### config.mk
export PLATFORM = ihp-sg13g2
export DESIGN_NAME = multicycle_control
export DESIGN_NICKNAME = d
export VERILOG_FILES = /design/src/rtl/mips_ctrl_pkg.sv /design/src/rtl/multicycle_control.sv
export SDC_FILE = /design/constraint.sdc
export NUM_CORES = 1
export LEC_CHECK = 0
export ABC_CLOCK_PERIOD_IN_PS = 900
export BUFFER_PORTS_ARGS = -buffer_cell sg13g2_buf_2
export CAP_MARGIN = 20
export CORE_AREA = 18 18 81 84
export CTS_BUF_LIST = sg13g2_buf_4
export DETAILED_ROUTE_END_ITERATION = 10
export DIE_AREA = 0 0 99 102
export PLACE_DENSITY = 0.47
export RECOVER_POWER = 50
export SLEW_MARGIN = 20
export SYNTH_ARGS = -nofsm -noshare
export SYNTH_HDL_FRONTEND = slang
export SYNTH_SLANG_ARGS = --single-unit
### constraint.sdc
create_clock -name clk -period 0.9 [get_ports clk]
set_input_delay 0.18 -clock clk [delete_from_list [all_inputs] [get_ports clk]]
set_output_delay 0.18 -clock clk [all_outputs]
set_load 0.05 [all_outputs]
### src/rtl/mips_ctrl_pkg.sv
// mips_ctrl_pkg
//   Constants shared by the multicycle MIPS control unit and its datapath:
//   opcode/funct values, the controller state encoding, and the encodings of
//   the aluop, alusrcb and pcsource selects.
package mips_ctrl_pkg;

  // Opcodes (IR[31:26])
  localparam logic [5:0] OP_R    = 6'd0;
  localparam logic [5:0] OP_J    = 6'd2;
  localparam logic [5:0] OP_BEQ  = 6'd4;
  localparam logic [5:0] OP_BNE  = 6'd5;
  localparam logic [5:0] OP_ADDI = 6'd8;
  localparam logic [5:0] OP_SLTI = 6'd10;
  localparam logic [5:0] OP_LW   = 6'd35;
  localparam logic [5:0] OP_SW   = 6'd43;

  // funct (IR[5:0]) selecting jr within R-type
  localparam logic [5:0] FUNCT_JR = 6'd8;

  // Controller states
  typedef enum logic [3:0] {
    S_RESET  = 4'd0,
    S_FETCH  = 4'd1,
    S_DECODE = 4'd2,
    S_MEMADR = 4'd3,
    S_MEMRD  = 4'd4,
    S_MEMWB  = 4'd5,
    S_MEMWR  = 4'd6,
    S_REXEC  = 4'd7,
    S_RWB    = 4'd8,
    S_IEXEC  = 4'd9,
    S_IWB    = 4'd10,
    S_BRANCH = 4'd11,
    S_JUMP   = 4'd12,
    S_JR     = 4'd13,
    S_TRAP   = 4'd14
  } state_e;

  // ALU operation select
  localparam logic [1:0] ALUOP_ADD   = 2'b00;
  localparam logic [1:0] ALUOP_SUB   = 2'b01;
  localparam logic [1:0] ALUOP_FUNCT = 2'b10;
  localparam logic [1:0] ALUOP_SLT   = 2'b11;

  // ALU B operand select
  localparam logic [1:0] SRCB_B     = 2'b00;
  localparam logic [1:0] SRCB_FOUR  = 2'b01;
  localparam logic [1:0] SRCB_IMM   = 2'b10;
  localparam logic [1:0] SRCB_IMMSH = 2'b11;

  // PC source select
  localparam logic [1:0] PCSRC_ALU    = 2'b00;
  localparam logic [1:0] PCSRC_ALUOUT = 2'b01;
  localparam logic [1:0] PCSRC_JUMP   = 2'b10;
  localparam logic [1:0] PCSRC_REGA   = 2'b11;

endpackage

### src/rtl/multicycle_control.sv
// multicycle_control
//   Sequences the shared multicycle MIPS datapath one instruction at a time.
//   Ports:
//     clk, reset_n          rising-edge clock, asynchronous active-low reset
//     opcode, funct         instruction fields from IR
//     mem_ready             memory finishes the current access this cycle
//     pcwrite, pcwritecond, branch_ne, pcsource   PC update control
//     iord, memread, memwrite, irwrite            memory / IR control
//     memtoreg, regdst, regwrite                  register file control
//     alusrca, alusrcb, aluop                     ALU operand/operation
//     instr_done            pulse in the last cycle of every instruction
//     illegal               pulse when an undecodable opcode is trapped
module multicycle_control
  import mips_ctrl_pkg::*;
(
  input  logic       clk,
  input  logic       reset_n,
  input  logic [5:0] opcode,
  input  logic [5:0] funct,
  input  logic       mem_ready,
  output logic       pcwrite,
  output logic       pcwritecond,
  output logic       branch_ne,
  output logic       iord,
  output logic       memread,
  output logic       memwrite,
  output logic       irwrite,
  output logic       memtoreg,
  output logic       regdst,
  output logic       regwrite,
  output logic       alusrca,
  output logic [1:0] alusrcb,
  output logic [1:0] aluop,
  output logic [1:0] pcsource,
  output logic       instr_done,
  output logic       illegal
);

  state_e state_q, state_d;

  always_ff @(posedge clk or negedge reset_n) begin
    if (!reset_n) state_q <= S_RESET;
    else          state_q <= state_d;
  end

  always_comb begin
    state_d = state_q;
    case (state_q)
      S_RESET:  state_d = S_FETCH;
      S_FETCH:  if (mem_ready) state_d = S_DECODE;
      S_DECODE: begin
        case (opcode)
          OP_R:            state_d = (funct == FUNCT_JR) ? S_JR : S_REXEC;
          OP_LW, OP_SW:    state_d = S_MEMADR;
          OP_BEQ, OP_BNE:  state_d = S_BRANCH;
          OP_ADDI, OP_SLTI: state_d = S_IEXEC;
          OP_J:            state_d = S_JUMP;
          default:         state_d = S_TRAP;
        endcase
      end
      // Only lw/sw reach MEMADR, so anything but lw is a store.
      S_MEMADR: state_d = (opcode == OP_LW) ? S_MEMRD : S_MEMWR;
      S_MEMRD:  if (mem_ready) state_d = S_MEMWB;
      S_MEMWR:  if (mem_ready) state_d = S_FETCH;
      S_REXEC:  state_d = S_RWB;
      S_IEXEC:  state_d = S_IWB;
      S_MEMWB, S_RWB, S_IWB, S_BRANCH, S_JUMP, S_JR, S_TRAP:
                state_d = S_FETCH;
      default:  state_d = S_RESET;
    endcase
  end

  always_comb begin
    pcwrite     = 1'b0;
    pcwritecond = 1'b0;
    branch_ne   = 1'b0;
    iord        = 1'b0;
    memread     = 1'b0;
    memwrite    = 1'b0;
    irwrite     = 1'b0;
    memtoreg    = 1'b0;
    regdst      = 1'b0;
    regwrite    = 1'b0;
    alusrca     = 1'b0;
    alusrcb     = SRCB_B;
    aluop       = ALUOP_ADD;
    pcsource    = PCSRC_ALU;
    instr_done  = 1'b0;
    illegal     = 1'b0;
    case (state_q)
      S_FETCH: begin
        // PC+4 and IR load happen only in the cycle memory delivers the word,
        // so a stalled fetch can repeat without advancing the PC.
        memread = 1'b1;
        alusrcb = SRCB_FOUR;
        irwrite = mem_ready;
        pcwrite = mem_ready;
      end
      S_DECODE: alusrcb = SRCB_IMMSH;  // speculative branch target into ALUOut
      S_MEMADR: begin
        alusrca = 1'b1;
        alusrcb = SRCB_IMM;
      end
      S_MEMRD: begin
        memread = 1'b1;
        iord    = 1'b1;
      end
      S_MEMWB: begin
        regwrite   = 1'b1;
        memtoreg   = 1'b1;
        instr_done = 1'b1;
      end
      S_MEMWR: begin
        memwrite   = 1'b1;
        iord       = 1'b1;
        instr_done = mem_ready;
      end
      S_REXEC: begin
        alusrca = 1'b1;
        aluop   = ALUOP_FUNCT;
      end
      S_RWB: begin
        regwrite   = 1'b1;
        regdst     = 1'b1;
        instr_done = 1'b1;
      end
      S_IEXEC: begin
        alusrca = 1'b1;
        alusrcb = SRCB_IMM;
        aluop   = (opcode == OP_SLTI) ? ALUOP_SLT : ALUOP_ADD;
      end
      S_IWB: begin
        regwrite   = 1'b1;
        instr_done = 1'b1;
      end
      S_BRANCH: begin
        alusrca     = 1'b1;
        aluop       = ALUOP_SUB;
        pcwritecond = 1'b1;
        pcsource    = PCSRC_ALUOUT;
        branch_ne   = (opcode == OP_BNE);
        instr_done  = 1'b1;
      end
      S_JUMP: begin
        pcwrite    = 1'b1;
        pcsource   = PCSRC_JUMP;
        instr_done = 1'b1;
      end
      S_JR: begin
        pcwrite    = 1'b1;
        pcsource   = PCSRC_REGA;
        instr_done = 1'b1;
      end
      S_TRAP: begin
        illegal    = 1'b1;
        instr_done = 1'b1;
      end
      default: ;
    endcase
  end

endmodule

==> metrics, run 1 <==
Syn Inst Count between 90 and 100; critical path class flip-flop to output port; Tot Pwr around 3.6 mW; Final Critical Period approximately 1.1 ns; io pins 34; Arr. time, crit path approximately 0.91 ns; register area share after synthesis a little under a fifth; Post-Route WL around 4400 um; CTS H-tree depth 1; Worst EP required between 0.7 and 0.8 ns; CTS Hold Bufs 0; maximum clock path buffer count 2; total track usage between 5 and 6%; RePlAce Congestion approximately 0.56; CTS tree done; fraction of layout cells with a size suffix above 1 between 40% and 50%; maximum fanout along the worst path 6; fin crit share 121%; Final ANT Viol Nets 0; CP startpoint kind flip-flop; CORE AREA around 4000 um2; setup TNS -2.95 ns; HPWL after detailed placement roughly 2900 um; fmax a little over 900 MHz; n_diodes 0; Hold Vio Cnt, Final 0; clock latency on the worst-skew pair roughly 0.15 ns; port bufs 33; area fraction of the dominant cell type after synthesis 18.9%; crit path cell chain buf_8 -> nand2_2 -> buf_4 -> buf_8 -> nor3_2 -> buf_8; total gr overflow 0; Synth area leaders dfrbpq_1, a21oi_1, o21ai_1; first-pass GRT wire length 6660 um; num rows 17; vias after detailed routing ~1100; most flop-heavy register state_q; syn nets ~110; biggest regs state_q (4); failing checks negative setup slack; measured slew at the worst slew-check pin around 0.14 ns; worst hold-check path type primary input to asynchronous set/reset pin; final worst hold slack ~0.26 ns; Synth Register Bits 4; wire length per cell between 20 and 25 um; clock slew at reported path FFs around 0.03 ns; initial antenna violation count 0; Die ar. 10100 um2; CP max stage delay between 0.2 and 0.25 ns; status finished with violations; Setup Skew ~0.00075 ns; area grow syn2layout 156%; commonest non-fill, non-tap cells in the layout buf_1, buf_8, buf_2, o21ai_1, nor2_2; max reg flops 4; synth warn 1; maximum vdd drop 17800 uV; Avg Inst Size Synth about 11 um2; clock sink count 4; vias per inst about 5; endpoints failing setup 23; Worst slew margin between 90% and 100%; Fill cells 221; number of global-route vias before repair roughly 1100; max-fanout violation count 0; PnR worst setup slack -0.187 ns; Chip Width between 90 and 100 um; CTS root buffer buf_4; drt first-iter violations 90; Max-cap violations 0; commonest non-fill, non-tap cell in the layout buf_1; max-slew violations 0; post-synthesis cell type count 25; Critical Path End Type output port; crit-path leading delay family buffers and inverters; Leakage between 100 and 150 nW; Netlist Area Pre-Place about 1000 um2; die height 102 um; tapcell count 0; fin nets approximately 230; largest net degree at the start of global routing 9; TritonCTS buffer count 3; PD cells about 1400 nW/um2; TritonRoute pass-1 iters 4; most frequent CP cell buf_8; Worst path slowest cell dfrbpq_2; worst path bufs/invs 4; RSZ-0062 raised after global routing true; Initial Utilization about a quarter; area leader, netlist dfrbpq_1; drc violations 0
-- through the flow --
stage               util, %  instances  worst slack [ns]  area (um2)
finish                 66.1        210            -0.187        2650
CTS                    60.8        201            -0.176        2440
detailed placement     43.8        178            -0.243        1760
global placement       43.8        178            -0.214        1760
floorplan                 -         94            -0.282        1130
global route           66.1        210            -0.243        2650
-- cell usage after synthesis, drive strengths merged --
cell and number:
xor2 1, nand2 9, and3 1, o21ai 9, nor2 11, nor4 2, a21o 4, dfrbpq 4
a221oi 1, nand3 1, buf 4, or3 1, nor2b 8, inv 6, a21oi 9, nand2b 7
and2 3, a22oi 3, or2 4, nand4 1, nor3 3, xnor2 1, and4 1
-- timing repair --
item / in CTS / in global routing
hold endpoints to repair: 0 / 0
gates resized for setup: 80 / 17
setup buffers: 22 / 15
pin swaps: 19 / 18
setup endpoints to repair: 22 / 23
-- per-layer routing --
metal	vias to the layer above	global-route usage [%]	wire length, um	part of all wire [%]
Metal5	-	0	0	0
Metal4	0	0	302	6.9
Metal3	46	7.95	1610	37
Metal2	473	16.3	2450	56
Metal1	559	-	-	-
-- logic make-up (layout without fill, tap and decap cells) --
kind of cell              count (synthesis)  in the layout  share of synthesized area (%)
AOI/OAI and AO/OA                        26             26                           25.2
xor gates and xnor gates                  2              2                           2.80
and+or+nand+nor                          52             52                           44.8
buffers and inverters                    10            126                           8.23
DFF                                       4              4                           18.9
-- power by group --
| part | switching, mW | total, mW | internal, mW |
|---|---|---|---|
| Clock | 0.0454 | 0.166 | 0.121 |
| Sequential | 0.121 | 0.497 | 0.375 |
| Combinational | 1.33 | 2.95 | 1.62 |
| Total | 1.50 | 3.61 | 2.11 |
-- final cells by class --
type                            instances  area [um2]  share of cell area, %
Timing Repair Buffer                  117        1480                   55.8
Multi-Input combinational cell         80         884                   33.3
Sequential cell                         4         203                   7.67
Clock buffer                            3        43.5                   1.64
Inverter                                6        41.7                   1.57
-- final timing paths --
| kind | from | to | slack [ns] | cells after the start |
|---|---|---|---|---|
| worst min register to register | state_q[3]$_DFFE_PN0P_ | state_q[2]$_DFFE_PN0P_ | 0.55 | 4 |
| worst max-delay path | state_q[3]$_DFFE_PN0P_ | regdst | -0.19 | 6 |
| worst max register to register | state_q[1]$_DFFE_PN0P_ | state_q[1]$_DFFE_PN0P_ | -0.17 | 9 |
| worst min-delay path | reset_n | state_q[0]$_DFFE_PN0P_ | 0.26 | 1 |
| max in group asynchronous | reset_n | state_q[3]$_DFFE_PN0P_ | 0.61 | 1 |
| min in group clk | opcode[4] | state_q[2]$_DFFE_PN0P_ | 0.35 | 4 |
(Power assumes the default switching activity.)
==> inputs of run 2 (changes only) <==
Settings changed: CELL_PAD_IN_SITES_DETAIL_PLACEMENT from default to 1, CELL_PAD_IN_SITES_GLOBAL_PLACEMENT from default to 1, PLACE_DENSITY 0.47 to 0.65.
==> run 2 against run 1 <==
The flow still finishes with violations (negative setup slack). Non-clock buffer count fell by 13. Final cell count down 6.2%. Core utilization is 7.6 points lower. Largest power group unchanged. Worst setup slack got worse by 0.042 ns.
==> metrics, run 2 (synthesis results as in run 1) <==
status finished with violations; failing checks negative setup slack; worst path bufs/invs 3; Post-Route WL between 5000 and 6000 um; placed inst area 1720 um2; largest net degree at the start of global routing 9; most flop-heavy register state_q; port bufs 33; max-slew violations 0; Non-Filler Instances roughly 200; total track usage 6.57%; post-route cell area 2350 um2; Chip Width roughly 99 um; Critical Path End Type output port; R2R setup slack -0.17 ns; wire length on Metal4 ~230 um; io pins 34; Metal2 Routed Length ~3400 um; total gr overflow 0; RSZ-0062 raised after global routing true; area grow syn2layout 126%; drc violations 0; Die ar. approximately 10000 um2; Setup Skew between 0.005 and 0.006 ns; n_diodes 0; TritonCTS buffer count 3; vias per inst approximately 5.5; Worst slew margin around 94%; Hold Vio Cnt, Final 0; critical path class flip-flop to output port; Worst EP required approximately 0.72 ns; Leakage 104 nW; wire length per cell around 27 um; vias after detailed routing between 1000 and 1500; R2R depth 7; pre-CTS setup slack -0.254 ns; Max-cap violations 0; fmax 885 MHz; CORE AREA ~4000 um2; CP max stage delay 0.22 ns; worst r2r dst state_q[1]$_DFFE_PN0P_; maximum clock path buffer count 2; RePlAce Congestion roughly 0.54; fin crit share 125%; commonest non-fill, non-tap cells in the layout buf_1, buf_2, buf_8, o21ai_1, nor2_2; crit path cell chain nand2b_1 -> buf_2 -> buf_1 -> a21oi_2 -> buf_8; fraction of layout cells with a size suffix above 1 approximately 46%; drt first-iter violations 89; maximum fanout along the worst path 7; CTS H-tree depth 1; die height 102 um; CP startpoint kind flip-flop; Arr. time, crit path roughly 0.95 ns; TritonRoute pass-1 iters 4; num rows 17; worst hold-check path type primary input to asynchronous set/reset pin; PD cells about 1400 nW/um2; endpoints failing setup 23; crit-path leading delay family buffers and inverters; commonest non-fill, non-tap cell in the layout buf_1; placed cells between 150 and 200; final worst hold slack approximately 0.27 ns; clock sink count 4; Final ANT Viol Nets 0; number of global-route vias before repair roughly 1100; clock latency on the worst-skew pair 0.16 ns; R2R Path Start state_q[3]$_DFFE_PN0P_; wire length on Metal3 between 1500 and 2000 um; clock slew at reported path FFs about 0.03 ns; PnR worst setup slack -0.229 ns; tapcell count 0; first-pass GRT wire length 7370 um; CTS tree done; maximum vdd drop around 9500 uV; max-fanout violation count 0; initial antenna violation count 0; measured slew at the worst slew-check pin between 0.15 and 0.2 ns; Initial Utilization 25.8%; HPWL after detailed placement 3150 um; CTS root buffer buf_4; Final Critical Period between 1 and 1.5 ns; max reg flops 4; biggest regs state_q (4); fin nets between 200 and 250; Worst path slowest cell dfrbpq_2
## run 2: changes by cell type in the layout (fill, tap and decap cells not counted), sizes merged
cell  before  now
buf      120  107
## run 2: cell type report
| type | count | area [um2] |
|---|---|---|
| Multi-Input combinational cell | 80 | 867 |
| Sequential cell | 4 | 203 |
| Clock buffer | 3 | 43.5 |
| Fill cell | 318 | 1660 |
| Timing Repair Buffer | 104 | 1190 |
| Inverter | 6 | 39.9 |
## run 2: power breakdown
part	switching (mW)	internal (mW)	total [mW]
sequential	0.110	0.375	0.485
clock	0.0570	0.121	0.178
combinational	1.38	1.33	2.71
total	1.55	1.82	3.37
## run 2: through the flow
stage                     TNS, ns  power (mW)  utilization [%]
after floorplan            -0.963        1.61                -
after detailed placement    -1.08        2.18             42.9
final                       -3.65        3.37             58.5
after global routing        -4.75        3.55             58.5
after global placement     -0.639        2.14             42.9
after CTS                   -2.69        2.90             53.5
## run 2: worst max-delay path by stage
stage                                 startpoint         end  slack (ns)  cells past startpoint
after global routing      state_q[0]$_DFFE_PN0P_  alusrcb[1]       -0.28                      6
final                     state_q[1]$_DFFE_PN0P_  alusrcb[0]       -0.23                      5
after CTS                 state_q[0]$_DFFE_PN0P_  instr_done       -0.17                      5
after floorplan           state_q[1]$_DFFE_PN0P_     pcwrite       -0.28                      4
after global placement                 opcode[5]    aluop[1]       -0.22                      6
after detailed placement               opcode[5]    aluop[1]       -0.25                      6
## run 2: what timing repair did
item | CTS | global route
hold buffers | 0 | 0
pin swaps | 13 | 13
endpoints found under the setup margin | 21 | 23
setup buffers | 11 | 12
gates resized for setup | 54 | 24
## run 2: per-layer routing
layer | share of wire, % | GRT usage [%]
Metal2 | 62 | 19.4
Metal4 | 4.3 | 0
Metal3 | 33 | 8.10
Metal5 | 0 | 0
==> inputs of run 3 (changes only) <==
Settings changed: ABC_CLOCK_PERIOD_IN_PS 900 to 1200.
Clock period 0.9 ns to 1.2 ns, I/O delays scaled along.
==> run 3 against run 2 <==
The run now ends clean. First-iteration DRC count is 17% lower. Highest routed layer unchanged. Final cell count fell by 26%. Die area stayed put. Critical path depth stayed put. Via count is 26% lower. Design area down 29%. Critical path type unchanged. Clock skew is 0.0040 ns lower. Critical endpoint is now instr_done.
==> metrics, run 3 (synthesis results as in run 1) <==
Final Critical Period ~1.2 ns; R2R setup slack roughly 0.11 ns; Worst EP required approximately 0.96 ns; fin crit share a little over nine tenths; critical path class flip-flop to output port; post-route cell area around 1700 um2; Post-Route WL between 3000 and 4000 um; most flop-heavy register state_q; max reg flops 4; total gr overflow 0; wire length per cell around 24 um; n_diodes 0; endpoints failing setup 0; port bufs 33; RePlAce Congestion 0.543; max-slew violations 0; Psw 0.872 mW; CTS Hold Bufs 0; R2R depth 6; num rows 17; initial antenna violation count 0; Max-cap violations 0; Final ANT Viol Nets 0; Initial Utilization approximately 26%; fin nets ~160; CORE AREA ~4000 um2; Clock Power Share 7.1%; clock slew at reported path FFs about 0.030 ns; CTS H-tree depth 1; TritonCTS buffer count 3; die height slightly above 100 um; maximum vdd drop around 4500 uV; TritonRoute pass-1 iters 4; first-pass GRT wire length about 5500 um; vias after detailed routing ~800; worst hold-check path type primary input to asynchronous set/reset pin; Leakage ~140 nW; max-fanout violation count 0; Chip Width 99 um; Int Power roughly 0.88 mW; HPWL after detailed placement 2940 um; R2R Path Start state_q[0]$_DFFE_PN0P_; vias per inst around 5.5; part of the power in registers 20.1%; maximum fanout along the worst path 7; measured slew at the worst slew-check pin between 0.15 and 0.2 ns; PD cells approximately 1000 nW/um2; Critical Path End Type output port; total track usage approximately 4.7%; Arr. time, crit path between 0.9 and 1 ns; CP startpoint kind flip-flop; fraction of layout cells with a size suffix above 1 41.4%; switching share of power around half; placed cells around 140; RSZ-0062 raised after global routing true; drt first-iter violations 74; Non-Filler Instances between 100 and 150; worst r2r dst state_q[1]$_DFFE_PN0P_; clock sink count 4; commonest non-fill, non-tap cells in the layout buf_2, buf_1, o21ai_1, nor2_1, buf_4; placed inst area between 1000 and 1500 um2; area grow syn2layout 61.8%; io pins 34; status finished, final reports clean; Die ar. between 10000 and 15000 um2; Setup Skew between 0.0015 and 0.002 ns; Worst slew margin between 90% and 100%; number of global-route vias before repair 850; combinational power share 72.8%; largest net degree at the start of global routing 9; biggest regs state_q (4); Hold Vio Cnt, Final 0; CTS tree done; fmax between 800 and 900 MHz; maximum clock path buffer count 2; tapcell count 0; clock latency on the worst-skew pair roughly 0.15 ns; commonest non-fill, non-tap cell in the layout buf_2; drc violations 0; CTS root buffer buf_4; Fill cells 328
[run 3: changes by cell type in the layout (fill, tap and decap cells not counted), moves of 3 or more]
cell / previous run / this run
buf_1: 51 / 16
buf_8: 22 / 7
nor2_1: 3 / 8
nor2_2: 8 / 3
buf_2: 27 / 24
nand2_1: 4 / 7
nand2_2: 5 / 2
[run 3: worst max-delay path by stage]
stage            endpoint                   start
2_1_floorplan     pcwrite  state_q[0]$_DFFE_PN0P_
3_3_place_gp     aluop[1]               opcode[5]
3_5_place_dp     aluop[1]               opcode[5]
4_1_cts          aluop[1]  state_q[3]$_DFFE_PN0P_
5_1_grt        instr_done  state_q[1]$_DFFE_PN0P_
6_report       instr_done  state_q[1]$_DFFE_PN0P_
[run 3: final cells by class]
cell class	count	area (um2)	area share, %
clock buffer	3	43.5	2.60
multi-input combinational	80	822	49.0
inverter	6	36.3	2.16
sequential	4	203	12.1
timing repair buffer	52	572	34.1
[run 3: layer usage]
layer   part of all wire (%)  routed length, um  track usage (%)  vias up
Metal5                     0                  0                0        -
Metal4                   2.3                 78                0        0
Metal3                    42               1460             6.87       15
Metal2                    55               1910             12.6      355
Metal1                     -                  -                -      428
[run 3: through the flow]
stage / setup TNS (ns) / utilization (%) / setup slack [ns] / hold slack (ns) / total power, mW
3_3_place_gp: 0 / 34.8 / 0.0199 / 0.438 / 1.40
2_1_floorplan: -0.0788 / - / -0.0788 / 0.337 / 1.11
5_1_grt: -0.0442 / 41.8 / -0.0234 / 0.343 / 1.86
6_report: 0 / 41.8 / 0.0336 / 0.321 / 1.75
3_5_place_dp: -0.0174 / 34.8 / -0.0174 / 0.440 / 1.42
4_1_cts: 0 / 37.3 / 0.000937 / 0.282 / 1.61
[run 3: worst max-delay path: stages (launching register included)]
cell	delay, ns
dfrbpq_2	0.22
buf_4	0.13
nor2b_1	0.10
o21ai_1	0.10
o21ai_1	0.07
buf_4	0.16
[run 3: repair_timing]
item | CTS | global route
pin swaps | 1 | 7
resized for setup | 10 | 23
setup buffers | 3 | 4
endpoints found under the setup margin | 8 | 12
[run 3: power by group through the flow]
stage / Sequential (mW) / Clock (mW) / Combinational (mW)
after CTS: 0.346 / 0.126 / 1.14
after detailed placement: 0.335 / 0 / 1.09
final: 0.352 / 0.125 / 1.27
after global routing: 0.361 / 0.133 / 1.37
after floorplan: 0.296 / 0 / 0.810
after global placement: 0.334 / 0 / 1.07
